$ cat src/rtl/regfile_pkg.sv
// Shared types and helpers for the parametrised register file.
// byte_merge works at a fixed maximum width so any WIDTH up to RF_MAX_WIDTH can use it.
package regfile_pkg;

    typedef enum logic {
        RF_IDLE     = 1'b0,
        RF_CLEARING = 1'b1
    } rf_state_t;

    localparam int RF_MAX_WIDTH = 512;
    localparam int RF_MAX_BYTES = RF_MAX_WIDTH / 8;

    // Callers zero-extend their operands and truncate the result back to WIDTH.
    function automatic logic [RF_MAX_WIDTH-1:0] byte_merge(
        input logic [RF_MAX_WIDTH-1:0] old_val,
        input logic [RF_MAX_WIDTH-1:0] new_val,
        input logic [RF_MAX_BYTES-1:0] be
    );
        logic [RF_MAX_WIDTH-1:0] res;
        res = old_val;
        for (int b = 0; b < RF_MAX_BYTES; b++) begin
            if (be[b]) begin
                res[8*b +: 8] = new_val[8*b +: 8];
            end else begin
                res[8*b +: 8] = old_val[8*b +: 8];
            end
        end
        return res;
    endfunction

endpackage

$ cat src/rtl/regfile_clear_ctrl.sv
// Clear-sweep sequencer: walks an address counter over the whole array,
// one entry per cycle, and reports Busy from a register.
module regfile_clear_ctrl
    import regfile_pkg::*;
#(
    parameter  int DEPTH  = 32,
    localparam int ADDR_W = $clog2(DEPTH)
) (
    input  logic              clk,
    input  logic              reset,
    input  logic              clear,
    output logic              busy,
    output logic              clr_we,
    output logic [ADDR_W-1:0] clr_addr
);

    rf_state_t         state_r;
    rf_state_t         state_nxt_s;
    logic [ADDR_W-1:0] cnt_r;
    logic [ADDR_W-1:0] cnt_nxt_s;
    logic              busy_r;
    logic              busy_nxt_s;

    // State, counter and busy flag registers.
    always_ff @(posedge clk or posedge reset) begin
        if (reset) begin
            state_r <= RF_IDLE;
            cnt_r   <= {ADDR_W{1'b0}};
            busy_r  <= 1'b0;
        end else begin
            state_r <= state_nxt_s;
            cnt_r   <= cnt_nxt_s;
            busy_r  <= busy_nxt_s;
        end
    end

    // Next-state logic; a Clear seen while sweeping is simply not looked at.
    always_comb begin
        state_nxt_s = state_r;
        cnt_nxt_s   = cnt_r;
        busy_nxt_s  = busy_r;
        case (state_r)
            RF_IDLE: begin
                if (clear) begin
                    state_nxt_s = RF_CLEARING;
                    cnt_nxt_s   = {ADDR_W{1'b0}};
                    busy_nxt_s  = 1'b1;
                end else begin
                    state_nxt_s = RF_IDLE;
                    busy_nxt_s  = 1'b0;
                end
            end
            RF_CLEARING: begin
                if (cnt_r == ADDR_W'(DEPTH - 1)) begin
                    state_nxt_s = RF_IDLE;
                    cnt_nxt_s   = {ADDR_W{1'b0}};
                    busy_nxt_s  = 1'b0;
                end else begin
                    state_nxt_s = RF_CLEARING;
                    cnt_nxt_s   = cnt_r + ADDR_W'(1);
                    busy_nxt_s  = 1'b1;
                end
            end
            default: begin
                state_nxt_s = RF_IDLE;
                cnt_nxt_s   = {ADDR_W{1'b0}};
                busy_nxt_s  = 1'b0;
            end
        endcase
    end

    assign busy     = busy_r;
    assign clr_we   = (state_r == RF_CLEARING);
    assign clr_addr = cnt_r;

endmodule

$ cat src/rtl/regfile_param.sv
// Architectural register store: configurable width/depth/read ports, byte
// enables, optional write-to-read bypass and a sequential clear sweep.
module regfile_param
    import regfile_pkg::*;
#(
    parameter  int WIDTH    = 32,
    parameter  int DEPTH    = 32,
    parameter  int NREAD    = 2,
    parameter  int ZERO_REG = 1,
    parameter  int BYPASS   = 1,
    localparam int ADDR_W   = $clog2(DEPTH),
    localparam int NBYTES   = WIDTH / 8
) (
    input  logic                    clk,
    input  logic                    reset,
    input  logic                    RegWrite,
    input  logic [ADDR_W-1:0]       WriteRegister,
    input  logic [WIDTH-1:0]        WriteData,
    input  logic [NBYTES-1:0]       ByteEn,
    input  logic [NREAD*ADDR_W-1:0] ReadRegister,
    output logic [NREAD*WIDTH-1:0]  ReadData,
    input  logic                    Clear,
    output logic                    Busy
);

    logic [WIDTH-1:0]  regs_r [DEPTH];
    logic              clr_we_s;
    logic [ADDR_W-1:0] clr_addr_s;
    logic              wr_zero_s;
    logic              wr_en_s;
    logic [WIDTH-1:0]  wr_old_s;
    logic [WIDTH-1:0]  wr_merged_s;

    regfile_clear_ctrl #(
        .DEPTH (DEPTH)
    ) u_clear_ctrl (
        .clk      (clk),
        .reset    (reset),
        .clear    (Clear),
        .busy     (Busy),
        .clr_we   (clr_we_s),
        .clr_addr (clr_addr_s)
    );

    assign wr_zero_s = (ZERO_REG != 0) && (WriteRegister == {ADDR_W{1'b0}});
    // Writes are dropped, not deferred, while the sweep owns the array.
    assign wr_en_s   = RegWrite && !Busy && !wr_zero_s;
    assign wr_old_s  = regs_r[WriteRegister];

    // Merged value shared by the array update and the bypass path.
    always_comb begin
        wr_merged_s = WIDTH'(byte_merge(RF_MAX_WIDTH'(wr_old_s),
                                        RF_MAX_WIDTH'(WriteData),
                                        RF_MAX_BYTES'(ByteEn)));
    end

    // Array storage: sweep writes take priority over (already blocked) user writes.
    always_ff @(posedge clk or posedge reset) begin
        if (reset) begin
            for (int i = 0; i < DEPTH; i++) begin
                regs_r[i] <= {WIDTH{1'b0}};
            end
        end else begin
            if (clr_we_s) begin
                regs_r[clr_addr_s] <= {WIDTH{1'b0}};
            end else if (wr_en_s) begin
                regs_r[WriteRegister] <= wr_merged_s;
            end
        end
    end

    for (genvar p = 0; p < NREAD; p++) begin : g_rd
        logic [ADDR_W-1:0] ra_s;
        logic [WIDTH-1:0]  rd_s;

        assign ra_s = ReadRegister[p*ADDR_W +: ADDR_W];

        // Zero-latency read port with zero-register forcing and optional bypass.
        always_comb begin
            rd_s = regs_r[ra_s];
            if ((ZERO_REG != 0) && (ra_s == {ADDR_W{1'b0}})) begin
                rd_s = {WIDTH{1'b0}};
            end else if ((BYPASS != 0) && wr_en_s && (ra_s == WriteRegister)) begin
                rd_s = wr_merged_s;
            end else begin
                rd_s = regs_r[ra_s];
            end
        end

        assign ReadData[p*WIDTH +: WIDTH] = rd_s;
    end

endmodule

$ cat config.mk
export PLATFORM = ihp-sg13g2
export DESIGN_NAME = regfile_param
export DESIGN_NICKNAME = d
export VERILOG_FILES = /design/src/rtl/regfile_pkg.sv /design/src/rtl/regfile_clear_ctrl.sv /design/src/rtl/regfile_param.sv
export SDC_FILE = /design/constraint.sdc
export NUM_CORES = 2
export LEC_CHECK = 0
export ABC_AREA = 1
export BUFFER_PORTS_ARGS = -buffer_cell sg13g2_buf_1
export CORE_MARGIN = 20
export CORE_UTILIZATION = 65
export DETAILED_ROUTE_END_ITERATION = 10
export PLACE_DENSITY_LB_ADDON = 0.08
export REMOVE_ABC_BUFFERS = 1
export SYNTH_ARGS = -nofsm -noshare
export SYNTH_HDL_FRONTEND = slang
export SYNTH_SLANG_ARGS = --single-unit
$ cat constraint.sdc
create_clock -name clk -period 31.5 [get_ports clk]
set_clock_uncertainty 0.2 [all_clocks]
set_input_delay 6.3 -clock clk [delete_from_list [all_inputs] [get_ports clk]]
set_output_delay 6.3 -clock clk [all_outputs]
set_load 0.01 [all_outputs]
==> results.ini <==
[outcome]
status = complete, but fails checks
violations = fanout limit

[sta]
setup_viol = 0
finalCriticalPeriod_ns = 17.35
max_freq_mhz = 57.6
finalWorstSetupSlack_ns = 14.15
drv_fanout = 1
rsz0062_at_grt = false
setup_tns_ns = 0
period_share_pct = 55.1
finalHoldViolations = 0
final_max_slew_viol_count = 0
worst_hold_slack_ns = 0.101
slew_headroom_pct = 37.0
worst_slew_pin_slew_ns = 1.58

[grt]
antenna_found_initial = 3
metal3_usage_pct = 45.4
gr-usage-metal4_pct = 8.77
grt_overflow = 0
busiest_layer = Metal2
grtUsagemetal2_pct = 55.1
grt_pass1_wl_um = 954000
grt_max_degree = 17
grt_usage_pct = 27.7
grt_pass1_vias = 104000

[clock_tree]
cts.sinks = 1030
cts_hold_buf = 0
clkSlewWorstSetupHoldPaths_ns = 0.02
tritoncts = built
ctsHtreeMaxLevel = 5
cts-root-buf = buf_16
clockBufferDepth = 4
cts_setup_buffers = 0
cts_buffers = 178
cts_resized = 0
clk_latency_ns = 0.45

[die]
num_io_pins = 120
start_util_pct = 65.5
die_h_um = 561
die-area_um2 = 315000
core_area_um2 = 269000
nWellTaps = 0
die_width_um = 561
row_count = 137

[routing]
drtIter0Drc = 17200
drc = 0
wire_per_inst_um = 47.6
ant_nets = 0
routed_wl_um = 703000
drtPass1Iterations = 7
viasPerCell = 7.98
via_count = 118000

[logic_synthesis]
synth_common_cells = 3128 x nor2_1, 1551 x nand3_1, 1389 x a21oi_1
syn_area_um2 = 176000
synth_top_area_share_pct = 28.6
syn_inst = 14500
yosysMostFrequentCell = nor2_1
netlist_top_cells_area = dfrbpq_1 29%, nor2_1 13%, nand3_1 8.0%, a21oi_1 7.1%, nor3_1 5.2%
synth_top_cell_by_area = dfrbpq_1
synth_flop_cell = dfrbpq_1
avgSynthCellArea_um2 = 12.2
synth-seq-area-share_pct = 28.6
ys_warn_count = 1
ys_ff_latch = 1030
yosys.cell_types.count = 33

[power]
netSwitchingPower_uw = 2550
combPwrFrac_pct = 36.7
p_per_area_nw_per_um2 = 39.9
p_int_uw = 4270
seqPwrFrac_pct = 44.2
peakVddDrop_mv = 1.01
p_leak_uw = 6.82
p_clk_share_pct = 19.1
switching_share_pct = 37.3

[placed_design]
place_ws_ns = 14.29
dp_hpwl_um = 555000
dp_cells = 14600
io_buffers = 119
gp_congestion = 0.719

[flow_run]
maxCapViolCount = 0

[final_layout]
finalNonFillerCells = 14800
layout.area.seq_um2 = 50500
syn_to_final_growth_pct = -2.91
nFillCells = 15100
multi_input_area_um2 = 91600
drive_gt1_share_pct = 7.72
final_nets = 14800

[worst_setup_path]
worst_r2r_path_depth = 13
cp-end-kind = output pin
critPathArrivalTime_ns = 10.85
path_class = primary input to output pin
start_kind = primary input
required_ns = 25.00
crit_fanout = 8

[min_path]
hp-class = register to register
whs_path_depth = 2

==> cells by family (layout without fill, tap and decap cells) <==
kind of cell / Yosys count / in the layout / share of synthesized area [%]
xor+xnor: 10 / 10 / 0.0823
simple gates: 7461 / 7461 / 34.5
flops: 1030 / 1030 / 28.6
other cells: 0 / 6 / 0
compound gates: 2987 / 2987 / 17.4
buf+inv: 2967 / 3277 / 19.4
==> worst max-delay path, stage by stage <==
cell     delay [ns]
buf_1          0.12
buf_1          0.35
buf_1          0.21
buf_1          0.57
xor2_1         0.45
nor2_1         0.26
nand4_1        1.00
buf_1          0.43
buf_1          0.32
buf_1          0.27
nand2_1        0.08
nand2_1        0.05
nor2_1         0.24
buf_1          0.16
==> per-layer routing <==
metal	vias to the layer above	routed length [µm]
Metal5	-	34700
Metal4	2083	137000
Metal3	14100	304000
Metal2	53200	227000
Metal1	48400	-
==> metrics by stage <==
step	area, µm²	util (%)	total power, µW
after global routing	171000	63.5	7020
final	171000	63.5	6830
after global placement	163000	60.5	5300
after CTS	171000	63.5	6630
after detailed placement	163000	60.5	5360
after floorplan	148000	-	4730
==> power by group through the flow <==
| stage | clock [µW] | sequential, µW | combinational (µW) |
|---|---|---|---|
| 2_1_floorplan | 0 | 3000 | 1730 |
| 3_5_place_dp | 0 | 2990 | 2370 |
| 5_1_grt | 1320 | 3040 | 2650 |
| 6_report | 1300 | 3020 | 2510 |
| 3_3_place_gp | 0 | 2980 | 2310 |
| 4_1_cts | 1270 | 2990 | 2380 |
==> state kept, by name, indices dropped and copies added (netlist names) <==
register / cells
u_clear_ctrl.clr_we: 1
regs_r: 1024
u_clear_ctrl.clr_addr: 5
==> layout by cell type, fill, tap and decap left out, types with 179 or more instances in the layout <==
cell,netlist,layout
nor2_2,224,224
dfrbpq_1,1030,1030
a21oi_2,572,572
a21oi_1,1389,1389
inv_1,970,970
nand3_1,1551,1551
buf_16,160,179
nor2_1,3128,3128
nand2_1,1236,1236
o21ai_1,767,767
buf_1,663,2045
nor3_1,1012,1012
a22oi_1,251,251
==> path summary, 6_finish.rpt <==
| path | endpoint | from | slack (ns) |
|---|---|---|---|
| min in group asynchronous | regs_r[610] | reset | 6.06 |
| min | regs_r[909] | regs_r[909] | 0.10 |
| max in group asynchronous | regs_r[905] | reset | 22.12 |
| max | ReadData[6] | WriteRegister[0] | 14.15 |
| max reg2reg | regs_r[925] | u_clear_ctrl.clr_we | 27.89 |
| min reg2reg | regs_r[909] | regs_r[909] | 0.10 |
==> area by class of cell <==
class                      count  share of cell area (%)
clock inverter                 1                 0.00424
clock buffer                 179                    4.74
inverter                    1046                    3.56
sequential                  1030                    29.5
multi-input combinational  10500                    53.5
antenna                        6                  0.0191
timing repair buffer        2051                    8.70
Note: power is estimated with default switching activity, not from simulation.
